[config.mk]
export PLATFORM = ihp-sg13g2
export DESIGN_NAME = uart_word_tx_packer
export DESIGN_NICKNAME = d
export VERILOG_FILES = /design/src/rtl/uart_word_tx_packer_pkg.sv /design/src/rtl/uart_word_tx_packer_queue.sv /design/src/rtl/uart_word_tx_packer.sv
export SDC_FILE = /design/constraint.sdc
export NUM_CORES = 1
export LEC_CHECK = 0
export BUFFER_PORTS_ARGS = -buffer_cell sg13g2_buf_4
export CAP_MARGIN = 20
export CELL_PAD_IN_SITES_DETAIL_PLACEMENT = 1
export CELL_PAD_IN_SITES_GLOBAL_PLACEMENT = 1
export CORE_ASPECT_RATIO = 0.5
export CORE_MARGIN = 30
export CORE_UTILIZATION = 40
export DETAILED_ROUTE_END_ITERATION = 8
export PLACE_DENSITY_LB_ADDON = 0.1
export SETUP_SLACK_MARGIN = 0.4
export SLEW_MARGIN = 20
export SYNTH_ARGS = -nofsm -noshare
export SYNTH_HDL_FRONTEND = slang
export SYNTH_SLANG_ARGS = --single-unit
[constraint.sdc]
create_clock -name clk -period 1.6 [get_ports clk]
set_input_delay 0.32 -clock clk [delete_from_list [all_inputs] [get_ports clk]]
set_output_delay 0.32 -clock clk [all_outputs]
set_load 0.005 [all_outputs]
[src/rtl/uart_word_tx_packer_pkg.sv]
// Shared definitions for the UART word packer: default widths, header value and FSM states.
package uart_word_tx_packer_pkg;

    localparam int unsigned DBIT_DEF        = 8;
    localparam logic [7:0]  HEADER_BYTE_DEF = 8'hA5;

    typedef enum logic [1:0] {
        ST_IDLE = 2'd0,
        ST_HDR  = 2'd1,
        ST_SEND = 2'd2,
        ST_GAP  = 2'd3
    } tx_state_e;

    // Width of a byte index over n lanes; never narrower than one bit.
    function automatic int unsigned idx_width(input int unsigned n);
        return (n <= 1) ? 1 : $clog2(n);
    endfunction

endpackage

[src/rtl/uart_word_tx_packer_queue.sv]
// Circular word FIFO with a registered occupancy count.
// The caller only pushes when not full or when popping in the same cycle.
module uart_word_queue
    import uart_word_tx_packer_pkg::*;
#(
    parameter int unsigned W     = 16,
    parameter int unsigned DEPTH = 4
) (
    input  logic         clk,
    input  logic         reset,
    input  logic         push,
    input  logic [W-1:0] push_data,
    input  logic         pop,
    output logic [W-1:0] head,
    output logic         full,
    output logic         empty
);

    localparam int unsigned AW = $clog2(DEPTH);
    localparam int unsigned CW = $clog2(DEPTH + 1);

    typedef logic [W-1:0] mem_t [DEPTH];

    mem_t          mem_q, mem_d;
    logic [AW-1:0] wr_ptr_q, wr_ptr_d;
    logic [AW-1:0] rd_ptr_q, rd_ptr_d;
    logic [CW-1:0] count_q, count_d;

    assign head  = mem_q[rd_ptr_q];
    assign full  = (count_q == CW'(DEPTH));
    assign empty = (count_q == '0);

    // Next-state for storage, pointers and count; simultaneous push/pop leaves count unchanged.
    always_comb begin
        mem_d    = mem_q;
        wr_ptr_d = wr_ptr_q;
        rd_ptr_d = rd_ptr_q;
        count_d  = count_q;
        if (push) begin
            mem_d[wr_ptr_q] = push_data;
            wr_ptr_d        = wr_ptr_q + AW'(1);
        end
        if (pop) begin
            rd_ptr_d = rd_ptr_q + AW'(1);
        end
        case ({push, pop})
            2'b10:   count_d = count_q + CW'(1);
            2'b01:   count_d = count_q - CW'(1);
            default: count_d = count_q;
        endcase
    end

    // Queue registers with synchronous reset.
    always_ff @(posedge clk) begin
        if (reset) begin
            mem_q    <= '{default: '0};
            wr_ptr_q <= '0;
            rd_ptr_q <= '0;
            count_q  <= '0;
        end else begin
            mem_q    <= mem_d;
            wr_ptr_q <= wr_ptr_d;
            rd_ptr_q <= rd_ptr_d;
            count_q  <= count_d;
        end
    end

endmodule

[src/rtl/uart_word_tx_packer.sv]
// Word-to-byte packer feeding the UART TX byte FIFO: queues host words and
// emits them as paced, optionally header-prefixed byte writes.
module uart_word_tx_packer
    import uart_word_tx_packer_pkg::*;
#(
    parameter int unsigned     DBIT        = DBIT_DEF,
    parameter int unsigned     WORD_BYTES  = 2,
    parameter int unsigned     DEPTH       = 4,
    parameter bit              MSB_FIRST   = 1'b0,
    parameter bit              HEADER_EN   = 1'b0,
    parameter logic [DBIT-1:0] HEADER_BYTE = DBIT'(HEADER_BYTE_DEF)
) (
    input  logic                       clk,
    input  logic                       reset,
    input  logic                       wr_word,
    input  logic [DBIT*WORD_BYTES-1:0] word_in,
    output logic                       word_ready,
    input  logic                       clr_ovf,
    input  logic                       fifo_full,
    output logic [DBIT-1:0]            byte_out,
    output logic                       byte_wr,
    output logic                       busy,
    output logic                       overflow
);

    localparam int unsigned WW = DBIT * WORD_BYTES;
    localparam int unsigned IW = idx_width(WORD_BYTES);

    tx_state_e         state_q, state_d;
    logic [WW-1:0]     shift_q, shift_d;
    logic [IW-1:0]     byte_idx_q, byte_idx_d;
    logic              hdr_last_q, hdr_last_d;
    logic              byte_wr_q, byte_wr_d;
    logic [DBIT-1:0]   byte_out_q, byte_out_d;
    logic              overflow_q, overflow_d;

    logic              q_full, q_empty, q_push, q_pop;
    logic [WW-1:0]     q_head;
    logic [IW-1:0]     lane;
    logic [DBIT-1:0]   sel_byte;

    // A pop frees a slot in the same cycle, so a push into a full queue still lands then.
    assign q_pop      = (state_q == ST_IDLE) && !q_empty;
    assign q_push     = wr_word && (!q_full || q_pop);
    assign word_ready = !q_full;
    assign busy       = !q_empty || (state_q != ST_IDLE);
    assign byte_wr    = byte_wr_q;
    assign byte_out   = byte_out_q;
    assign overflow   = overflow_q;

    uart_word_queue #(
        .W     (WW),
        .DEPTH (DEPTH)
    ) u_queue (
        .clk       (clk),
        .reset     (reset),
        .push      (q_push),
        .push_data (word_in),
        .pop       (q_pop),
        .head      (q_head),
        .full      (q_full),
        .empty     (q_empty)
    );

    // Select the current data byte from the held word according to byte order.
    always_comb begin
        lane     = MSB_FIRST ? (IW'(WORD_BYTES - 1) - byte_idx_q) : byte_idx_q;
        sel_byte = '0;
        for (int unsigned k = 0; k < WORD_BYTES; k++) begin
            if (lane == IW'(k)) begin
                sel_byte = shift_q[k*DBIT +: DBIT];
            end
        end
    end

    // Sticky overflow: a dropped push wins over a same-cycle clear.
    always_comb begin
        overflow_d = overflow_q;
        if (clr_ovf) begin
            overflow_d = 1'b0;
        end
        if (wr_word && !q_push) begin
            overflow_d = 1'b1;
        end
    end

    // Transmit FSM next-state and registered strobe/data; every strobe is followed by a GAP cycle.
    always_comb begin
        state_d    = state_q;
        shift_d    = shift_q;
        byte_idx_d = byte_idx_q;
        hdr_last_d = hdr_last_q;
        byte_wr_d  = 1'b0;
        byte_out_d = byte_out_q;
        case (state_q)
            ST_IDLE: begin
                if (q_pop) begin
                    shift_d    = q_head;
                    byte_idx_d = '0;
                    state_d    = HEADER_EN ? ST_HDR : ST_SEND;
                end
            end
            ST_HDR: begin
                if (!fifo_full) begin
                    byte_wr_d  = 1'b1;
                    byte_out_d = HEADER_BYTE;
                    hdr_last_d = 1'b1;
                    state_d    = ST_GAP;
                end
            end
            ST_SEND: begin
                if (!fifo_full) begin
                    byte_wr_d  = 1'b1;
                    byte_out_d = sel_byte;
                    hdr_last_d = 1'b0;
                    state_d    = ST_GAP;
                end
            end
            ST_GAP: begin
                if (hdr_last_q) begin
                    state_d = ST_SEND;
                end else if (byte_idx_q < IW'(WORD_BYTES - 1)) begin
                    byte_idx_d = byte_idx_q + IW'(1);
                    state_d    = ST_SEND;
                end else begin
                    state_d = ST_IDLE;
                end
            end
            default: state_d = ST_IDLE;
        endcase
    end

    // State, datapath and flag registers with synchronous reset.
    always_ff @(posedge clk) begin
        if (reset) begin
            state_q    <= ST_IDLE;
            shift_q    <= '0;
            byte_idx_q <= '0;
            hdr_last_q <= 1'b0;
            byte_wr_q  <= 1'b0;
            byte_out_q <= '0;
            overflow_q <= 1'b0;
        end else begin
            state_q    <= state_d;
            shift_q    <= shift_d;
            byte_idx_q <= byte_idx_d;
            hdr_last_q <= hdr_last_d;
            byte_wr_q  <= byte_wr_d;
            byte_out_q <= byte_out_d;
            overflow_q <= overflow_d;
        end
    end

endmodule

# Word level (Yosys, flattened, before mapping)
# Cells that the tools add are included.
[totals] register_bits=101 latchBits=0 mem_bits_rw=0 mem_bits_ro=0 out_inout_bits=12 word_cells=86 n_memories=0
[classes] addsub=5 mul=0 div=0 magnitude_cmp=4 n_eq_ne=12 n_shift=0 muxes=26 bitwise_logic=3 n_reduce_logical=22
[ops] op="64-bit bitwise mux" count=1
[ops] op="16-bit 2-to-1 mux" count=3
[ops] op="16-bit binary-select mux with 2-bit select" count=1
[ops] op="16-bit demux with 2-bit select" count=1
[ops] op="8-bit 2-to-1 mux" count=3
[ops] op="8-bit one-hot mux with 2 select lines" count=1
[ops] op="2-bit != test (second input constant)" count=6
[ops] op="2-bit nonzero test" count=5
[ops] op="1-bit 2-to-1 mux" count=8
[ops] op="2-bit 2-to-1 mux" count=4
[ops] op="2-bit == test (second input constant)" count=3
[ops] op="3-bit greater-or-equal comparator (second input constant)" count=2
[ops] op="2-bit NOT with 3-bit output" count=2
[ops] op="2-bit one-hot mux with 3 select lines" count=1
[ops] op="3-bit one-hot mux with 2 select lines" count=1
[ops] op="2-bit by 1-bit adder with 2-bit output (second input constant)" count=2
[ops] op="2-bit by 1-bit == test with 1-bit output (second input constant)" count=2
[ops] op="1-bit logical AND" count=4
[ops] op="1-bit one-hot mux with 2 select lines" count=2
[ops] op="2-bit AND reduction" count=2
[ops] op="4-bit AND reduction" count=1
[ops] op="2-bit OR reduction" count=2
[ops] op="3-bit by 1-bit adder with 3-bit output (second input constant)" count=1
[ops] op="3-bit == test (second input constant)" count=1
[ops] op="10 further kinds" count=13

# Logic depth before layout (Yosys ltp)
# Gate-level depths: netlist (run 1).
[logic_depth] depth_word=8 depth_mapped=8

# By module
# A second synthesis (run 1) with hierarchy kept.
[hier_totals] hier_cells=487 hier_area_um2=9287.9
[by_module_without_submodules] mod="uart_word_queue" n_inst=1 cells_each=330 area_per_inst_um2=6490.1 seq_area_each_um2=3478.2
[by_module_without_submodules] mod="uart_word_tx_packer" n_inst=1 cells_each=157 area_per_inst_um2=2797.8 seq_area_each_um2=1469.7

# Worst setup path before layout (run 1)
# No wires, ideal clock.
[synth_path] kind="register to register" start="register state_q[0]" end="register u_queue.mem_q[21] in the netlist's numbering" arrival_time_ps=1011 required_ps=1478 slack_ps=467 stages_incl_launch_ff=9 n_path_buf=4 synth_period_minus_slack_ps=1133 path_cell_list="dfrbpq_1 > buf_8 > or2_1 > nand3_1 > buf_4 > and4_1 > buf_8 > buf_8 > mux2_1"
[synth_between] elab_chain_cells=4
[synth_lines] element="start, declared" line="uart_word_tx_packer.sv:29" rtl="tx_state_e state_q, state_d;"
[synth_lines] element="start signal, assigned" line="uart_word_tx_packer.sv:144" rtl="state_q <= state_d;"
[synth_lines] element="2-bit zero test" line="uart_word_tx_packer.sv:43" rtl="assign q_pop = (state_q == ST_IDLE) && !q_empty;"
[synth_lines] element="1-bit logical AND" line="uart_word_tx_packer.sv:43"
[synth_lines] element="1-bit logical OR" line="uart_word_tx_packer.sv:44" rtl="assign q_push = wr_word && (!q_full || q_pop);"
[synth_lines] element="1-bit logical AND" line="uart_word_tx_packer.sv:44"
[synth_lines] element="end signal, assigned" line="uart_word_tx_packer_queue.sv:61" rtl="mem_q <= mem_d;"
[synth_lines] element="end, declared" line="uart_word_tx_packer_queue.sv:24" rtl="mem_t mem_q, mem_d;"
# No other way between the ends.
# A chain may end at the register's enable or synchronous reset.

# Worst setup path after layout (run 1)
[layout_path] start="register state_q[1]" end="output busy"
[layout_between] elab_chain_cells=2
[layout_lines] element="2-bit nonzero test" line="uart_word_tx_packer.sv:46" rtl="assign busy = !q_empty || (state_q != ST_IDLE);"
[layout_lines] element="1-bit logical OR" line="uart_word_tx_packer.sv:46"
[layout_lines] element="end, declared" line="uart_word_tx_packer.sv:22" rtl="output logic busy,"
# No other way between the ends.

==> results of run 1 <==
-- cell type report --
cell class / count / area share (%)
Clock buffer: 17 / 6.45
Multi-Input combinational cell: 294 / 33.8
Sequential cell: 101 / 42.6
Timing Repair Buffer: 101 / 9.85
Clock inverter: 11 / 0.515
Inverter: 10 / 0.468
Tie cell: 101 / 6.31
-- cells in the final DEF, fill, tap and decap left out, drive strengths merged, types with 3 or more instances in the layout --
master,n
tiehi,101
a21oi,10
and2,19
nand3b,4
inv,21
nor2,15
nand2,4
xor2,3
a22oi,4
a221oi,5
or2,3
dfrbpq,101
mux2,69
a21o,19
nand2b,3
buf,118
o21ai,14
mux4,16
nor2b,86
nor3,4
nand3,7
-- what timing repair did --
item / 4_1_cts / 5_1_grt
gates resized for setup: 7 / 19
setup endpoints to repair: 67 / 72
endpoints found under the hold margin: 0 / 0
setup buffers: 10 / 10
pin swaps: 7 / 4
-- registers in the layout, indices dropped and copies added, names as in the netlist --
signal / count
u_queue.rd_ptr_q: 2
overflow: 1
u_queue.mem_q: 64
u_queue.count_q: 3
hdr_last_q: 1
u_queue.wr_ptr_q: 2
byte_idx_q: 1
byte_wr: 1
shift_q: 16
state_q: 2
byte_out: 8
-- metrics by stage --
stage	power, mW	util, %	instances	hold slack (ns)	cell area, sq um
floorplan	4.08	-	544	0.290	10100
global placement	4.23	46.2	587	0.303	10500
detailed placement	4.23	46.2	587	0.305	10500
CTS	6.56	50.2	625	0.149	11500
global route	6.73	50.9	635	0.125	11600
finish	6.53	50.9	635	0.164	11600
-- final timing paths --
check / start / to / slack, ns
setup / recovery: state_q[1] / busy / 0.46
hold / removal: fifo_full / byte_wr / 0.16
setup reg to reg: state_q[0] / u_queue.mem_q[26] / 0.47
hold reg to reg: overflow / overflow / 0.31
-- critical path, cell delays in order (launching register included) --
cell and delay [ns]:
dfrbpq_2 0.18, buf_4 0.09, nor2_2 0.09, nand2_2 0.07, buf_4 0.08
-- power groups by stage --
| stage | Combinational [mW] | Clock [mW] | Sequential [mW] |
|---|---|---|---|
| after global routing | 0.703 | 2.42 | 3.61 |
| after global placement | 0.606 | 0 | 3.63 |
| after CTS | 0.626 | 2.34 | 3.60 |
| after detailed placement | 0.607 | 0 | 3.63 |
| final | 0.642 | 2.29 | 3.60 |
| after floorplan | 0.474 | 0 | 3.60 |
-- kinds of logic after synthesis --
| family | share of synthesized area [%] |
|---|---|
| AO/OA/AOI/OAI | 6.21 |
| XOR/XNOR | 0.621 |
| buffers and inverters | 5.22 |
| flip-flops | 52.9 |
| multiplexers | 19.9 |
| other | 0.0776 |
| AND/OR/NAND/NOR | 15.1 |
-- per-layer routing --
metal   vias to the layer above  part of all wire (%)
Metal2                     1492                    52
Metal3                        6                    48
Metal4                        0                 0.071
Metal5                        -                     0
Metal1                     1905                     -
==> results.py, run 1 <==
metrics = {
    "yosys": {
        "yosys.area.top_type_share_pct": 52.9,
        "yosysMostFrequentCell": "dfrbpq_1",
        "synth_ff_type": "dfrbpq_1",
        "yosys_warnings": 1,
        "synth_top_area_cell": "dfrbpq_1",
        "syn_area_sq_um": 9350,
        "ys_seq_elements": 101,
        "netlist_instances": 444,
        "yosys-top-cells-area": "dfrbpq_1 53%, mux2_1 13%, nor2b_1 8.3%",
        "synthTopCellsByCount": "101 x dfrbpq_1, 86 x nor2b_1, 69 x mux2_1",
        "synth_area_per_cell_sq_um": 21.1,
        "synth.distinct_cells": 33,
        "synth-seq-area-share_pct": 52.9,
    },
    "timing": {
        "tns_ns": 0,
        "worst_slack_ns": 0.460,
        "drv_fanout": 1,
        "finalHoldViolCount": 0,
        "grt_setup_unrepaired": "true",
        "fmax_mhz": 877,
        "fin_crit_ns": 1.14,
        "setup_viol": 0,
        "slew_headroom_pct": 90.8,
        "tightest_slew_ns": 0.230,
        "drv_slew": 0,
        "timing.final.crit_share_pct": 71.2,
        "skew_ns": 0.00730,
    },
    "clock_network": {
        "tritoncts": "done",
        "clk_pin_slew_ns": 0.03,
        "numCtsBuffers": 17,
        "clock_latency_ns": 0.30,
        "cts_hold_buf": 0,
        "htreeDepth": 4,
        "clk_path_buf_depth": 2,
        "cts_sinks": 101,
        "root_buffer": "buf_8",
    },
    "grt": {
        "track_usage_pct": 5.07,
        "grtUsagemetal2_pct": 11.9,
        "grt_pass1_vias": 3933,
        "antenna_found_initial": 0,
        "busiest_layer": "Metal2",
        "grt_max_degree": 17,
        "overflow": 0,
        "grt_use_metal4_pct": 0,
        "metal3_usage_pct": 8.72,
        "grt_pass1_wl_um": 27200,
    },
    "drt": {
        "wirelength_metal2_um": 8840,
        "drtIter0Drc": 92,
        "dr_total_vias": 3403,
        "routed_wl_um": 16900,
        "via_per_inst": 5.36,
        "drtAntennaViolNets": 0,
        "dr_wl_metal3_um": 8090,
        "drc": 0,
        "dr.pass1.iters": 4,
        "wire_per_inst_um": 26.7,
        "wl_metal4_um": 12,
    },
    "layout": {
        "antenna_cells": 0,
        "finalNetCount": 647,
        "multi_input_area_sq_um": 3920,
        "areaGrowthSynthToFinish_pct": 24.3,
        "seq_area_sq_um": 4960,
        "fill_cells": 1424,
        "drive_gt1_share_pct": 13.7,
    },
    "placement": {
        "dp_hpwl_um": 12800,
        "place_ws_ns": 0.252,
        "port_buffers": 32,
        "place_congestion": 0.481,
    },
    "worst_setup_path": {
        "cp.arrival_ns": 0.82,
        "r2r_cells": 6,
        "critPathLaunchType": "flop",
        "end_kind": "output port",
        "crit_type": "reg2out",
        "crit_fanout": 7,
        "critPathRequiredTime_ns": 1.28,
    },
    "pwr": {
        "pwr-share-comb_pct": 9.8,
        "power_density_nw_per_um2": 562,
        "p_int_mw": 5.44,
        "leakagePower_nw": 722,
        "p_seq_share_pct": 55.1,
        "clockPowerShare_pct": 35.0,
        "ir_drop_v": 0.00465,
        "power_switching_mw": 1.09,
        "p_sw_share_pct": 16.7,
    },
    "run_status": {
        "status": "finished with violations",
        "violations": "fanout limit",
    },
    "die": {
        "die_h_um": 168,
        "floorplan.io_pins": 33,
        "rows": 28,
        "dieArea_sq_um": 46400,
        "core_sq_um": 22800,
        "dieWidth_um": 276,
        "nWellTaps": 0,
        "initial_core_util_pct": 41.0,
    },
    "hold_path": {
        "holdPathStages": 2,
        "hold_path_class": "in2reg",
    },
    "flow_run": {
        "max_cap_viol_count": 0,
    },
}
No activity file was read; power rests on OpenSTA's default activity.
==> run 2: changes to the inputs <==
- clock period: 1.6 -> 1.05 ns (I/O delays scaled with it)
==> results.py, run 2 (synthesis results as in run 1) <==
metrics = {
    "clock_network": {
        "cts_sinks": 101,
        "clk_pin_slew_ns": 0.03,
        "clock_latency_ns": 0.30,
        "tritoncts": "done",
        "root_buffer": "buf_8",
        "htreeDepth": 4,
        "clk_path_buf_depth": 2,
        "numCtsBuffers": 17,
    },
    "timing": {
        "drv_fanout": 1,
        "tightest_slew_ns": 0.243,
        "setup_viol": 34,
        "worst_slack_ns": -0.0322,
        "grt_setup_unrepaired": "true",
        "fin_crit_ns": 1.08,
        "finalHoldViolCount": 0,
        "skew_ns": 0.00582,
        "timing.final.crit_share_pct": 103,
        "slew_headroom_pct": 90.3,
        "fmax_mhz": 924,
        "drv_slew": 0,
        "tns_ns": -0.460,
        "fin_hold_ws_ns": 0.0656,
    },
    "die": {
        "rows": 28,
        "dieWidth_um": 276,
        "floorplan.io_pins": 33,
        "nWellTaps": 0,
        "core_sq_um": 22800,
        "dieArea_sq_um": 46400,
        "initial_core_util_pct": 41.0,
        "die_h_um": 168,
    },
    "layout": {
        "fin_area_sq_um": 12800,
        "top_register": "u_queue.mem_q",
        "largest_reg_flops": 64,
        "final_common_cell": "tiehi",
        "finalNetCount": 687,
        "post-route-util_pct": 56.3,
        "drive_gt1_share_pct": 22.1,
        "most-common-layout-cells": "101 x tiehi, 85 x nor2b_1, 85 x dfrbpq_1",
        "areaGrowthSynthToFinish_pct": 37.2,
        "antenna_cells": 0,
    },
    "drt": {
        "dr_total_vias": 3673,
        "drtAntennaViolNets": 0,
        "routed_wl_um": 18700,
        "drtIter0Drc": 152,
        "via_per_inst": 5.44,
        "drc": 0,
        "wire_per_inst_um": 27.7,
        "dr.pass1.iters": 4,
    },
    "worst_setup_path": {
        "crit_fanout": 4,
        "crit_start": "state_q[1]",
        "critPathLaunchType": "flop",
        "cp.arrival_ns": 0.87,
        "r2r_start": "state_q[1]",
        "end_kind": "output port",
        "crit_type": "reg2out",
        "critPathRequiredTime_ns": 0.84,
    },
    "placement": {
        "place_congestion": 0.474,
        "port_buffers": 32,
        "place_area_sq_um": 11000,
        "dp_hpwl_um": 13100,
    },
    "run_status": {
        "violations": "fanout limit, setup timing",
        "status": "finished with violations",
    },
    "grt": {
        "grt_pass1_wl_um": 28900,
        "grt_max_degree": 17,
        "track_usage_pct": 5.44,
        "grt_pass1_vias": 4152,
        "antenna_found_initial": 0,
        "overflow": 0,
    },
    "hold_path": {
        "hold_path_class": "in2reg",
        "worstHoldStart": "fifo_full",
    },
    "pwr": {
        "ir_drop_v": 0.0164,
        "fin_total_pwr_mw": 10.4,
        "power_density_nw_per_um2": 810,
        "leakagePower_nw": 673,
    },
    "flow_run": {
        "max_cap_viol_count": 0,
    },
}
run 2: cell count changes in the layout (fill, tap and decap cells not counted), moves of 6 or more:
| cell | delta |
|---|---|
| dfrbpq_1 | -12 |
| buf_1 | +8 |
| a21oi_1 | -6 |
| buf_4 | -16 |
| dfrbpq_2 | +12 |
| buf_16 | +9 |
| a21oi_2 | +6 |
| buf_8 | +35 |
run 2: metrics by stage:
step                worst slack, ns  cells
detailed placement          -0.0367    604
global route                 -0.105    675
CTS                         -0.0420    665
floorplan                   -0.0302    544
global placement            -0.0356    604
finish                      -0.0322    675
run 2: cell type report:
type	count	area, sq um
multi-input combinational	294	4010
clock inverter	11	59.9
clock buffer	17	749
timing repair buffer	141	2240
tie	101	733
inverter	10	61.7
fill	1368	9980
sequential	101	4980
run 2: power breakdown:
group / switching [mW] / internal, mW
sequential: 0.0621 / 5.42
clock: 1.20 / 2.31
combinational: 0.530 / 0.867
run 2: path summary, 6_finish.rpt:
path / to / depth (start not counted) / slack, ns
min reg2reg: shift_q[1] / 2 / 0.35
max reg2reg: u_queue.mem_q[23] / 7 / -0.03
min: byte_wr / 2 / 0.07
max: busy / 5 / -0.03
run 2: what timing repair did:
action / in CTS / in global routing
endpoints found under the setup margin: 113 / 113
setup buffers: 33 / 10
hold buffers: 0 / 0
pin swaps: 19 / 13
endpoints found under the hold margin: 0 / 0
gates resized for setup: 81 / 12
run 2: critical path, cell delays in order (launching register included):
cell and delay, ns:
dfrbpq_2 0.19, buf_8 0.08, nor2_2 0.08, buf_8 0.09, nand2_2 0.05, buf_4 0.08
run 2: per-layer routing:
metal	GRT usage (%)	wire length, um
Metal2	13.0	10000
Metal3	9.14	8420
Metal4	0	204
Metal5	0	0
